## config.mk

```make
export PLATFORM = asap7
export DESIGN_NAME = imem_loader
export DESIGN_NICKNAME = d
export VERILOG_FILES = /design/src/rtl/imem_loader.sv
export SDC_FILE = /design/constraint.sdc
export NUM_CORES = 1
export LEC_CHECK = 0
export ABC_CLOCK_PERIOD_IN_PS = 330
export CAP_MARGIN = 20
export CORE_ASPECT_RATIO = 1.2
export CORE_MARGIN = 3
export CORE_UTILIZATION = 64
export CORNER = TC
export CTS_BUF_LIST = BUFx4_ASAP7_75t_R BUFx8_ASAP7_75t_R BUFx16f_ASAP7_75t_R
export DETAILED_ROUTE_END_ITERATION = 7
export DONT_BUFFER_PORTS = 1
export PLACE_DENSITY = 0.81
export REMOVE_ABC_BUFFERS = 1
export SYNTH_ARGS = -nofsm -noshare
export SYNTH_HDL_FRONTEND = slang
export SYNTH_SLANG_ARGS = --single-unit
export TNS_END_PERCENT = 10
```

## constraint.sdc

```tcl
# times in ps, capacitances in fF
create_clock -name clk -period 330 [get_ports clk]
set_clock_uncertainty 15 [all_clocks]
set_input_delay 33 -clock clk [delete_from_list [all_inputs] [get_ports clk]]
set_output_delay 33 -clock clk [all_outputs]
set_load 10 [all_outputs]
```

## src/rtl/imem_loader.sv

```systemverilog
// Byte-stream program loader: receives length, payload and XOR checksum into a
// small instruction register file and releases the CPU once the image verifies.
module imem_loader #(
    parameter int DEPTH   = 16,
    parameter int MAX_LEN = 16
) (
    input  logic       clk,
    input  logic       reset,
    input  logic       load_start,
    input  logic       in_valid,
    input  logic [7:0] in_data,
    output logic       in_ready,
    input  logic [3:0] pc,
    output logic [7:0] instruction,
    output logic       cpu_run,
    output logic       load_done,
    output logic       load_error,
    output logic [4:0] prog_len
);

    typedef enum logic [2:0] {IDLE, LEN, DATA, SUM, RUN, ERR} state_t;

    localparam logic [7:0] MAX_LEN_B = 8'(MAX_LEN);

    state_t     state, state_next;
    logic [7:0] mem [DEPTH];
    logic [3:0] wptr;
    logic [4:0] len;
    logic [7:0] csum;

    logic xfer, start, len_ok, last_byte, sum_ok;

    assign in_ready    = (state == LEN) || (state == DATA) || (state == SUM);
    assign xfer        = in_valid && in_ready;
    assign start       = load_start && ((state == IDLE) || (state == RUN) || (state == ERR));
    assign len_ok      = (in_data != 8'd0) && (in_data <= MAX_LEN_B);
    assign last_byte   = ({1'b0, wptr} == (len - 5'd1));
    assign sum_ok      = (in_data == csum);
    assign instruction = mem[pc];

    always_ff @(posedge clk or negedge reset) begin
        if (!reset) begin
            state <= IDLE;
        end else begin
            state <= state_next;
        end
    end

    always_comb begin
        state_next = state;
        case (state)
            IDLE, RUN, ERR: begin
                if (load_start) state_next = LEN;
            end
            LEN: begin
                if (xfer) state_next = len_ok ? DATA : ERR;
            end
            DATA: begin
                if (xfer && last_byte) state_next = SUM;
            end
            SUM: begin
                if (xfer) state_next = sum_ok ? RUN : ERR;
            end
            default: state_next = IDLE;
        endcase
    end

    // The last payload byte does not advance wptr, so a full-depth image never wraps it.
    always_ff @(posedge clk or negedge reset) begin
        if (!reset) begin
            for (int i = 0; i < DEPTH; i++) mem[i] <= 8'h00;
            wptr       <= 4'd0;
            len        <= 5'd0;
            csum       <= 8'h00;
            cpu_run    <= 1'b0;
            load_done  <= 1'b0;
            load_error <= 1'b0;
            prog_len   <= 5'd0;
        end else begin
            load_done <= 1'b0;
            cpu_run   <= (state_next == RUN);
            if (start) begin
                for (int i = 0; i < DEPTH; i++) mem[i] <= 8'h00;
                wptr       <= 4'd0;
                len        <= 5'd0;
                csum       <= 8'h00;
                load_error <= 1'b0;
                prog_len   <= 5'd0;
            end else begin
                if (state_next == ERR) load_error <= 1'b1;
                case (state)
                    LEN: begin
                        if (xfer && len_ok) len <= in_data[4:0];
                    end
                    DATA: begin
                        if (xfer) begin
                            mem[wptr] <= in_data;
                            csum      <= csum ^ in_data;
                            if (!last_byte) wptr <= wptr + 4'd1;
                        end
                    end
                    SUM: begin
                        if (xfer && sum_ok) begin
                            prog_len  <= len;
                            load_done <= 1'b1;
                        end
                    end
                    default: ;
                endcase
            end
        end
    end

endmodule

```

==> key figures, run 1 <==
Timing
  • Final period utilization: 114%
  • Final Setup Violations: a little under 50
  • RSZ-0062 raised after global routing: true
  • Final Hold Viols: 0
  • Worst setup margin: -46.2 ps
  • Final Critical Period: ~380 ps
  • Peak Freq: roughly 2.7 GHz
  • Worst Max-Slew Pin Slew: 293 ps
  • Max Slew Vio Count: 0
  • Relative slew slack: under 10%

Clocking
  • Clk sinks: approximately 160
  • CTS clock-pin slew for the worst setup and hold paths: about 15 ps
  • Clock Root Buffer: BUFx4
  • CTS tree: done
  • CTS buffer count: 17
  • Clock latency at the later pin of the worst-skew pair: 109 ps
  • H-tree depth: 4
  • Deepest clock path buffer count: 2

Min path
  • Type of the tightest min-delay check: input pin to asynchronous set/reset pin

Setup path
  • Critical R2R Launch: state[0]
  • Critical Path Start: mem[38]
  • R2R setup slack: -24 ps
  • R2R cell count: 7
  • Required time worst endpoint: 282 ps
  • CP max FO: 2
  • Reg2Reg Capture Point: mem[86]
  • WP data arrival: 328 ps
  • Worst setup SP type: flop
  • Crit Path Category: flop to primary output
  • Element type at the critical path end: primary output

Layout
  • Syn-to-layout area delta: 15.9%
  • Proportion of layout cells with a drive suffix above 1: around 36%
  • Diode count: 0
  • Nets: 1,128
  • Final Non-Filler Cells: between 1k and 1.5k
  • Design area: roughly 150 um^2

Placed design
  • Port Buffer Count: 0
  • Dpl cell area: roughly 140 um^2
  • GPL Wtd Cong: 0.542
  • Cells after DPL: about 1.1k
  • Hpwl dp: between 1500 and 2000 um

Synth
  • Yosys warnings: 1
  • Main flop type after synthesis: DFFASRHQNx1
  • Synth area leader: DFFASRHQNx1
  • Synth async-reset ratio: between 90% and 100%
  • Avg Inst Size Synth: 0.141 um^2
  • Most instantiated cells after synthesis: 190 x OA211x2, 181 x NAND2x1, 156 x DFFASRHQNx1, 82 x INVx1, 70 x BUFx2
  • Yosys reg bits: approximately 160
  • Post-synthesis sequential area ratio: between 40 and 50%
  • Cells after synthesis: 909
  • Top cell type's share of synthesized area: about 46%
  • Number of distinct library cells after synthesis: 31
  • Synthesized area: between 100 and 150 um^2
  • Top-count cell post-synth: OA211x2
  • Area contributors post-synth: DFFASRHQNx1 46%, OA211x2 17%, NAND2x1 12%, BUFx2 4.0%, AO21x1 3.0%

Global route
  • Largest net degree at the start of global routing: approximately 160
  • First-pass GRT wire length: 4330 um
  • Congestion Overflow GR: 0
  • Vias in the first global route: roughly 8.2k
  • Tot GR Track Use: slightly above 8%

Die
  • IO Pins: 33
  • Core area: approximately 200 um^2
  • Die Height: 21.5 um
  • Initial Utilization: 65.8%
  • Row cnt: 56
  • Die area: 407 um^2
  • Die width: between 15 and 20 um

Route
  • M4 wire length: about 420 um
  • First-pass DRT Iterations: 5
  • Vias post-DR: 9,398
  • # DRC: 0
  • WL per Instance: ~2.2 um
  • Routed Wire Length: between 2000 and 3000 um
  • Vias per inst: ~7.6
  • Routed Antenna Nets: 0
  • M2 WL: about 900 um
  • M3 wire length: between 1000 and 1500 um
  • Top sig layer: M5
  • Initial DRC count: 376

Outcome
  • Failing checks: setup timing
  • Outcome: finished, violations left

Power and ir drop
  • Maximum VDD drop: around 4 mV
  • Leak: 121 nW
  • Power density over the cells: between 7000 and 8000 nW/um^2

Flow run
  • Max-cap violations: 0
-- layout by cell type (no fill, tap or decap), drive strengths merged --
master     Yosys  routed
XNOR2         13      13
OAI21         10      10
OR3           29      29
CKINVDC        0       1
OR4            6       6
TIEHI          1     156
NOR2           8       8
AOI211         1       1
AO32           2       2
AND3          23      23
DFFASRHQN    156     156
INV           84      95
AO21          44      44
AND5           1       1
AND4           6       6
OA211        190     190
AND2          11      11
NOR3           1       1
BUF           92     141
NAND2        183     183
XOR2           1       1
NAND3          1       1
OR2           14      14
OA21          22      22
OR5            2       2
AOI21          8       8
-- sequential cells by signal (all words and copies together), names as in the netlist --
signal / flops
mem: 128
csum: 8
len: 5
prog_len: 5
wptr: 4
state: 3
cpu_run: 1
load_done: 1
load_error: 1
-- logic make-up after synthesis --
family                 after synthesis  share of synthesized area (%)
AND/OR/NAND/NOR                    285                           19.8
AO/OA/AOI/OAI                      277                           23.9
buffers and inverters              176                           8.41
flip-flops                         156                           46.0
XOR/XNOR                            14                           1.77
other                                1                         0.0340
-- metal layers --
layer	GRT usage [%]	up-vias
M7	0	-
M6	0	0
M5	1.40	0
M4	2.74	44
M3	16.8	775
M2	18.1	5212
M1	-	3367
-- worst max path at each step --
stage / endpoint / slack [ps] / cells past startpoint
floorplan: wptr[2] / -182 / 4
global placement: prog_len[2] / 13 / 6
detailed placement: prog_len[2] / 10 / 6
CTS: instruction[5] / -44 / 6
global route: instruction[5] / -53 / 6
finish: instruction[6] / -46 / 6
-- where the power goes --
part	switching, W	internal [W]	total (W)	leakage [nW]
clock network	0.000257	0.000387	0.000644	10.2
logic	0.000112	0.0000536	0.000166	88.9
registers	0.00000374	0.000312	0.000316	22.0
total	0.000373	0.000753	0.00113	121
-- repair_timing --
item	4_1_cts	5_1_grt
endpoints found under the setup margin	8	14
pin swaps	20	3
hold buffers	61	3
setup buffers	15	4
cloned	0	0
hold endpoints to repair	310	7
-- critical path: stages, from the launching register on --
cell and delay (ps):
DFFASRHQNx1 62, NAND2x1 11, OA211x2 40, OR3x1 35
AND3x1 22, AO21x1 25, BUFx6f 23
-- through the flow --
stage / hold WS [ps] / power [W] / TNS, ps / setup WS (ps) / utilization (%)
finish: 4.65 / 0.00113 / -521 / -46.2 / 76.3
global route: 2.03 / 0.00115 / -437 / -53.4 / 76.3
CTS: 0.0333 / 0.00112 / -348 / -44.1 / 76.0
detailed placement: 4.83 / 0.000453 / 0 / 10.3 / 69.4
global placement: 4.95 / 0.000453 / 0 / 13.3 / 69.4
floorplan: -3.16 / 0.000425 / -25250 / -182 / -
-- area by class of cell --
cell class              count  area [um^2]
flip-flops and latches    156         59.1
inverters                  84         3.75
clock inverters            12         1.28
well taps                 112         3.27
clock buffers              20         5.69
fillers                   961         46.2
multi-input cells         576         58.6
repair buffers            121         10.4
tie cells                 156         6.82
No activity file was read; power rests on OpenSTA's default activity.
==> inputs of run 2 (changes only) <==
--- a/config.mk
+++ b/config.mk
@@ -9,14 +9,15 @@
 export CAP_MARGIN = 20
 export CORE_ASPECT_RATIO = 1.2
 export CORE_MARGIN = 3
-export CORE_UTILIZATION = 64
+export CORE_UTILIZATION = 45
 export CORNER = TC
 export CTS_BUF_LIST = BUFx4_ASAP7_75t_R BUFx8_ASAP7_75t_R BUFx16f_ASAP7_75t_R
 export DETAILED_ROUTE_END_ITERATION = 7
 export DONT_BUFFER_PORTS = 1
-export PLACE_DENSITY = 0.81
+export HOLD_SLACK_MARGIN = 5.0
+export PLACE_DENSITY = 0.61
 export REMOVE_ABC_BUFFERS = 1
 export SYNTH_ARGS = -nofsm -noshare
 export SYNTH_HDL_FRONTEND = slang
 export SYNTH_SLANG_ARGS = --single-unit
-export TNS_END_PERCENT = 10
+export TNS_END_PERCENT = 1
==> run 2 against run 1 <==
The run ends with slew limit, setup timing unresolved. Die area increased by 29%. Flip-flop and latch count unchanged. Count of clock-buffer cells in the layout increased by 1. Sequential power about the same. Highest routed layer unchanged. Cell area decreased by 0.79%. Clock power decreased by 3.3%. Sequential share of layout area increased by 0.32 points. Core utilization decreased by 23 points.
==> key figures, run 2 (synthesized netlist as in run 1, its figures left out) <==
Route
  • Vias post-DR: 9,288 (-1.2%)
  • Initial DRC count: 223 (-41%)
  • Vias per inst: 7.48 (-1.5%)
  • First-pass DRT Iterations: 4 (-1)
  • WL per Instance: 2.39 um (+6.3%)
  • Routed Antenna Nets: 0 (unchanged)
  • Routed Wire Length: 2970 um (+6.7%)
  • # DRC: 0 (unchanged)

Layout
  • Commonest non-fill, non-tap cells in the layout: 190 x OA211x2, 181 x NAND2x1, 156 x DFFASRHQNx1, 156 x TIEHIx1, 80 x INVx1
  • Max reg flops: 128 (unchanged)
  • Design area: 148 um^2 (-0.79%)
  • Final core area utilization: 53.1% (-23 points)
  • Proportion of layout cells with a drive suffix above 1: 35.3% (-1.0 points)
  • Syn-to-layout area delta: 15.0%
  • Diode count: 0 (unchanged)
  • Final Non-Filler Cells: 1,241 (+0.32%)
  • # fillers: 1,514 (+58%)
  • Top reg by flops: mem
  • Commonest non-fill, non-tap cell in the layout: OA211x2
  • Nets: 1,113 (-1.3%)
  • FF+latch area: 59.1 um^2 (unchanged)
  • Multi-input logic area: 58.5 um^2 (about the same)
  • Top Registers: mem: 128 flops, csum: 8 flops

Die
  • Row cnt: 67 (+20%)
  • Die width: 21.4 um (+13%)
  • Die Height: 24.5 um (+14%)
  • Core area: 278 um^2 (+43%)
  • Initial Utilization: 46.1% (-20 points)
  • Die area: 525 um^2 (+29%)
  • IO Pins: 33 (unchanged)

Power and ir drop
  • Leak: 117 nW (-3.0%)
  • Sw frac: 32.0% (-1.1 points)
  • Int Pwr: 0.000754 W (+0.23%)
  • Total net switching power: 0.000355 W (-4.8%)
  • Logic pwr share: 15.3% (+0.6 points)
  • Sequential share of power: 28.5% (+0.4 points)
  • Maximum VDD drop: 4.78 mV (+17%)
  • Power density over the cells: 7510 nW/um^2 (-0.65%)
  • Clock share of power: 56.2% (-1.0 points)

Timing
  • Worst Max-Slew Pin Slew: 484 ps (+191 ps)
  • RSZ-0062 raised after global routing: true
  • Final period utilization: 115% (+1.2 points)
  • Final Setup Violations: 8 (-84%)
  • Peak Freq: 2.63 GHz (-1.0%)
  • Worst setup margin: -50.1 ps (-3.91 ps)
  • Final Hold Viols: 0 (unchanged)
  • Max Slew Vio Count: 93 (+93)
  • Relative slew slack: -51.2% (-60 points)
  • Final Critical Period: 380 ps (+3.91 ps)

Setup path
  • Crit-path cells: NAND2x1 > OA211x2 > OR3x1 > AND3x1 > AO21x1 > BUFx6f
  • Crit Path Category: flop to primary output
  • R2R setup slack: 6 ps (+29 ps)
  • Reg2Reg Capture Point: prog_len[2]
  • Element type at the critical path end: primary output
  • Slowest CP cell: DFFASRHQNx1
  • Required time worst endpoint: 282 ps (about the same)
  • Family with the most delay on the worst path: compound AO/OA/AOI/OAI gates
  • CP max FO: 2 (unchanged)
  • WP data arrival: 332 ps (+4 ps)
  • Critical R2R Launch: csum[5]
  • Crit-path max cell delay: 61 ps (about the same)
  • Worst Path Buf+Inv: 1 (unchanged)
  • R2R cell count: 6 (-1)
  • Worst setup SP type: flop

Clocking
  • CTS clock-pin slew for the worst setup and hold paths: 15 ps (about the same)
  • CTS buffer count: 17 (unchanged)
  • H-tree depth: 4 (unchanged)
  • Clock Root Buffer: BUFx4
  • Clk sinks: 156 (unchanged)
  • Clock latency at the later pin of the worst-skew pair: 109 ps (about the same)
  • Deepest clock path buffer count: 2 (unchanged)
  • CTS tree: done

Outcome
  • Outcome: finished, violations left
  • Failing checks: slew limit, setup timing

Global route
  • First-pass GRT wire length: 4500 um (+4.0%)
  • Vias in the first global route: 7,915 (-3.5%)
  • Tot GR Track Use: 6.75% (-1.3 points)
  • Largest net degree at the start of global routing: 157 (unchanged)
  • Congestion Overflow GR: 0 (unchanged)

Flow run
  • Max-cap violations: 0 (unchanged)

Placed design
  • Cells after DPL: 1,141 (+1.7%)
  • Dpl cell area: 136 um^2 (+0.32%)
  • GPL Wtd Cong: 0.537 (-0.90%)
  • Port Buffer Count: 0 (unchanged)
  • Hpwl dp: 1680 um (+5.3%)

Min path
  • Type of the tightest min-delay check: input pin to asynchronous set/reset pin
-- run 2: changes by cell type in the layout (fill, tap and decap cells not counted) --
cell and delta:
BUFx10 +1, INVx6 -2, BUFx3 -12, INVx5 -3, CKINVDCx5p33 -1, INVx1 -1, NAND2x2 -1, INVx4 -1
NAND2x1 +1, INVx3 +2, BUFx8 +1, BUFx6f -1, INVx2 +2, BUFx2 -3
-- run 2: area by class of cell --
cell class	instances	area share, %
sequential	156	40.0
tap	134	2.64
multi-input combinational	576	39.6
timing repair buffer	106	6.25
clock inverter	8	0.365
clock buffer	21	3.97
tie	156	4.62
inverter	84	2.55
-- run 2: worst register-to-register path, stage delays in order (launching register included) --
cell and delay (ps):
DFFASRHQNx1 68, XNOR2x2 41, OR4x1 33, OR4x1 44, OR3x2 54, NAND2x1 20
OA211x2 28
-- run 2: worst max-delay path by stage --
stage	start	end	slack, ps	cells past startpoint
4_1_cts	mem[36]	instruction[4]	-51	6
3_5_place_dp	csum[5]	prog_len[2]	0.6	6
6_report	mem[33]	instruction[1]	-50	6
3_3_place_gp	csum[5]	prog_len[0]	3	6
5_1_grt	mem[49]	instruction[1]	-58	6
2_1_floorplan	state[0]	wptr[2]	-182	4
-- run 2: routing by layer --
metal,routed length [um],GRT usage [%],share of wire (%)
M7,0,0,0
M6,0,0,0
M5,39,1.15,1.3
M4,307,1.78,10
M3,1470,13.5,50
M2,1150,16.3,39
-- run 2: stage by stage --
step / TNS [ps] / hold WS, ps / setup WS, ps / total power [W]
after global routing: -450 / 5.92 / -57.5 / 0.00114
final: -368 / 5.03 / -50.1 / 0.00111
after global placement: 0 / 5.29 / 2.97 / 0.000455
after CTS: -396 / 5.19 / -50.5 / 0.00111
after detailed placement: 0 / 5.52 / 0.589 / 0.000455
after floorplan: -25250 / -3.16 / -182 / 0.000425
-- run 2: power by group through the flow --
| stage | Combinational (W) | Clock [W] | Sequential [W] |
|---|---|---|---|
| detailed placement | 0.000132 | 0 | 0.000323 |
| CTS | 0.000169 | 0.000628 | 0.000316 |
| global route | 0.000178 | 0.000646 | 0.000316 |
| global placement | 0.000132 | 0 | 0.000323 |
| finish | 0.000170 | 0.000623 | 0.000316 |
| floorplan | 0.000101 | 0 | 0.000324 |
-- run 2: what timing repair did --
item	4_1_cts	5_1_grt
setup buffers	8	2
pin swaps	10	14
endpoints found under the hold margin	312	5
hold buffers	60	1
cloned	0	0
setup endpoints to repair	12	14
==> inputs of run 3 (changes only) <==
--- a/config.mk
+++ b/config.mk
@@ -12,10 +12,11 @@
 export CORE_UTILIZATION = 45
 export CORNER = TC
 export CTS_BUF_LIST = BUFx4_ASAP7_75t_R BUFx8_ASAP7_75t_R BUFx16f_ASAP7_75t_R
+export CTS_CLUSTER_DIAMETER = 8
 export DETAILED_ROUTE_END_ITERATION = 7
 export DONT_BUFFER_PORTS = 1
 export HOLD_SLACK_MARGIN = 5.0
-export PLACE_DENSITY = 0.61
+export PLACE_DENSITY_LB_ADDON = 0.2
 export REMOVE_ABC_BUFFERS = 1
 export SYNTH_ARGS = -nofsm -noshare
 export SYNTH_HDL_FRONTEND = slang
==> run 3 against run 2 <==
The run ends with setup timing unresolved. Maximum frequency down 0.65%. Combinational power hardly changed. Register-to-register slack worse by 26 ps. Count of clock-buffer cells in the layout down 4. First-iteration DRC count up 44%. Critical path depth unchanged. Cell area is 0.88% higher. Die area did not move. Largest power group unchanged. Highest routed layer unchanged.
==> key figures, run 3 (synthesized netlist as in run 1, its figures left out) <==
Power and ir drop
  • Sw frac: 34.6% (+2.6 points)
  • Logic pwr share: 15.1% (-0.2 points)
  • Power density over the cells: 7560 nW/um^2 (+0.70%)
  • Total Power: 0.00113 W (+1.6%)
  • Sequential share of power: 28.1% (-0.4 points)
  • Clock share of power: 56.8% (+0.6 points)
  • Leak: 118 nW (+0.49%)
  • Total net switching power: 0.000390 W (+9.9%)
  • Maximum VDD drop: 4.27 mV (-11%)
  • Int Pwr: 0.000737 W (-2.3%)

Setup path
  • WP data arrival: 335 ps (+2 ps)
  • Crit Path Category: flop to primary output
  • Required time worst endpoint: 282 ps (about the same)
  • CP max FO: 2 (unchanged)
  • Worst setup SP type: flop
  • Element type at the critical path end: primary output

Layout
  • Syn-to-layout area delta: 16.0%
  • Top reg by flops: mem
  • Max reg flops: 128 (unchanged)
  • Final core area utilization: 53.5% (+0.47 points)
  • Commonest non-fill, non-tap cells in the layout: 190 x OA211x2, 180 x NAND2x1, 156 x DFFASRHQNx1, 156 x TIEHIx1, 80 x INVx1
  • Nets: 1,113 (unchanged)
  • Commonest non-fill, non-tap cell in the layout: OA211x2
  • Final Non-Filler Cells: 1,244 (+0.24%)
  • Top Registers: mem: 128 flops, csum: 8 flops
  • Proportion of layout cells with a drive suffix above 1: 35.7% (+0.35 points)
  • Diode count: 0 (unchanged)

Clocking
  • CTS tree: done
  • Clock latency at the later pin of the worst-skew pair: 109 ps (about the same)
  • CTS clock-pin slew for the worst setup and hold paths: 16 ps (about the same)
  • Deepest clock path buffer count: 2 (unchanged)
  • Clk sinks: 156 (unchanged)
  • Clock Root Buffer: BUFx4
  • CTS buffer count: 17 (unchanged)
  • H-tree depth: 4 (unchanged)

Route
  • First-pass DRT Iterations: 4 (unchanged)
  • M2 WL: 1120 um (-3.1%)
  • # DRC: 0 (unchanged)
  • Routed Antenna Nets: 0 (unchanged)
  • Initial DRC count: 322 (+44%)
  • M3 wire length: 1440 um (-2.3%)
  • WL per Instance: 2.34 um (-2.2%)
  • Routed Wire Length: 2910 um (-1.9%)
  • Vias post-DR: 9,251 (-0.40%)
  • M4 wire length: 311 um (+1.3%)
  • Vias per inst: 7.44 (-0.64%)

Global route
  • Vias in the first global route: 8,101 (+2.3%)
  • Tot GR Track Use: 6.67% (-0.074 points)
  • Congestion Overflow GR: 0 (unchanged)
  • Largest net degree at the start of global routing: 157 (unchanged)
  • First-pass GRT wire length: 4490 um (-0.24%)

Die
  • IO Pins: 33 (unchanged)
  • Die Height: 24.5 um (unchanged)
  • Core area: 278 um^2 (unchanged)
  • Die area: 525 um^2 (unchanged)
  • Die width: 21.4 um (unchanged)
  • Initial Utilization: 46.1% (unchanged)
  • Row cnt: 67 (unchanged)

Min path
  • Type of the tightest min-delay check: input pin to asynchronous set/reset pin

Flow run
  • Max-cap violations: 0 (unchanged)

Timing
  • Final Critical Period: 383 ps (+2.48 ps)
  • RSZ-0062 raised after global routing: true
  • TNS Setup: -542 ps (-174 ps)
  • Peak Freq: 2.61 GHz (-0.65%)
  • Relative slew slack: 35.8% (+87 points)
  • Worst setup margin: -52.6 ps (-2.48 ps)
  • Final period utilization: 116% (+0.75 points)
  • Max Slew Vio Count: 0 (-100%)
  • Final Setup Violations: 50 (+42)
  • Worst hold margin: 14.6 ps (+9.60 ps)
  • Final Hold Viols: 0 (unchanged)
  • Worst Max-Slew Pin Slew: 206 ps (-278 ps)

Placed design
  • Cells after DPL: 1,138 (-0.26%)
  • Port Buffer Count: 0 (unchanged)
  • Hpwl dp: 1660 um (-1.0%)
  • GPL Wtd Cong: 0.534 (-0.58%)

Outcome
  • Outcome: finished, violations left
  • Failing checks: setup timing
[run 3: final cells by class]
cell class	instances	area, um^2
sequential	156	59.1
clock inverter	15	2.03
clock buffer	17	5.23
multi-input combinational	576	58.6
fill	1476	129
inverter	84	3.75
tie	156	6.82
tap	134	3.91
timing repair buffer	106	9.61
[run 3: path summary, 6_finish.rpt]
check / startpoint / endpoint / slack, ps / cells past startpoint
worst max-delay path: mem[50] / instruction[2] / -53 / 6
worst min-delay path: reset / mem[7] / 15 / 7
worst max register to register: state[2] / mem[7] / -20 / 7
worst min register to register: prog_len[3] / prog_len[3] / 68 / 3
max in group asynchronous: reset / mem[43] / 114 / 8
min in group clk: in_data[2] / len[2] / 15 / 6
[run 3: worst max-delay path, stage by stage (launching register included)]
cell and delay [ps]:
DFFASRHQNx1 63, NAND2x1 11, OA211x2 44, OR3x1 34, AND3x1 20, AO21x1 27, BUFx6f 25
[run 3: per-stage QoR]
| step | setup WS, ps | cell area, um^2 |
|---|---|---|
| 6_report | -52.6 | 149 |
| 5_1_grt | -57.6 | 149 |
| 4_1_cts | -49.3 | 148 |
| 3_5_place_dp | -1.76 | 136 |
| 3_3_place_gp | 1.63 | 136 |
| 2_1_floorplan | -182 | 128 |
[run 3: power groups by stage]
stage	combinational (W)	sequential, W	clock [W]
detailed placement	0.000130	0.000324	0
CTS	0.000166	0.000316	0.000644
floorplan	0.000101	0.000324	0
finish	0.000170	0.000316	0.000640
global route	0.000179	0.000316	0.000663
global placement	0.000130	0.000324	0
[run 3: metal layers]
metal	share of wire, %	track usage [%]
M7	0	0
M6	0	0
M5	1.6	1.23
M4	11	1.91
M3	49	13.1
M2	38	16.2
[run 3: timing repair]
action                                  CTS  global route
endpoints found under the setup margin   12           101
hold buffers                             61             2
gates cloned                              0             0
setup buffers                             7             3
pin swaps                                 8            15
hold endpoints to repair                312            71
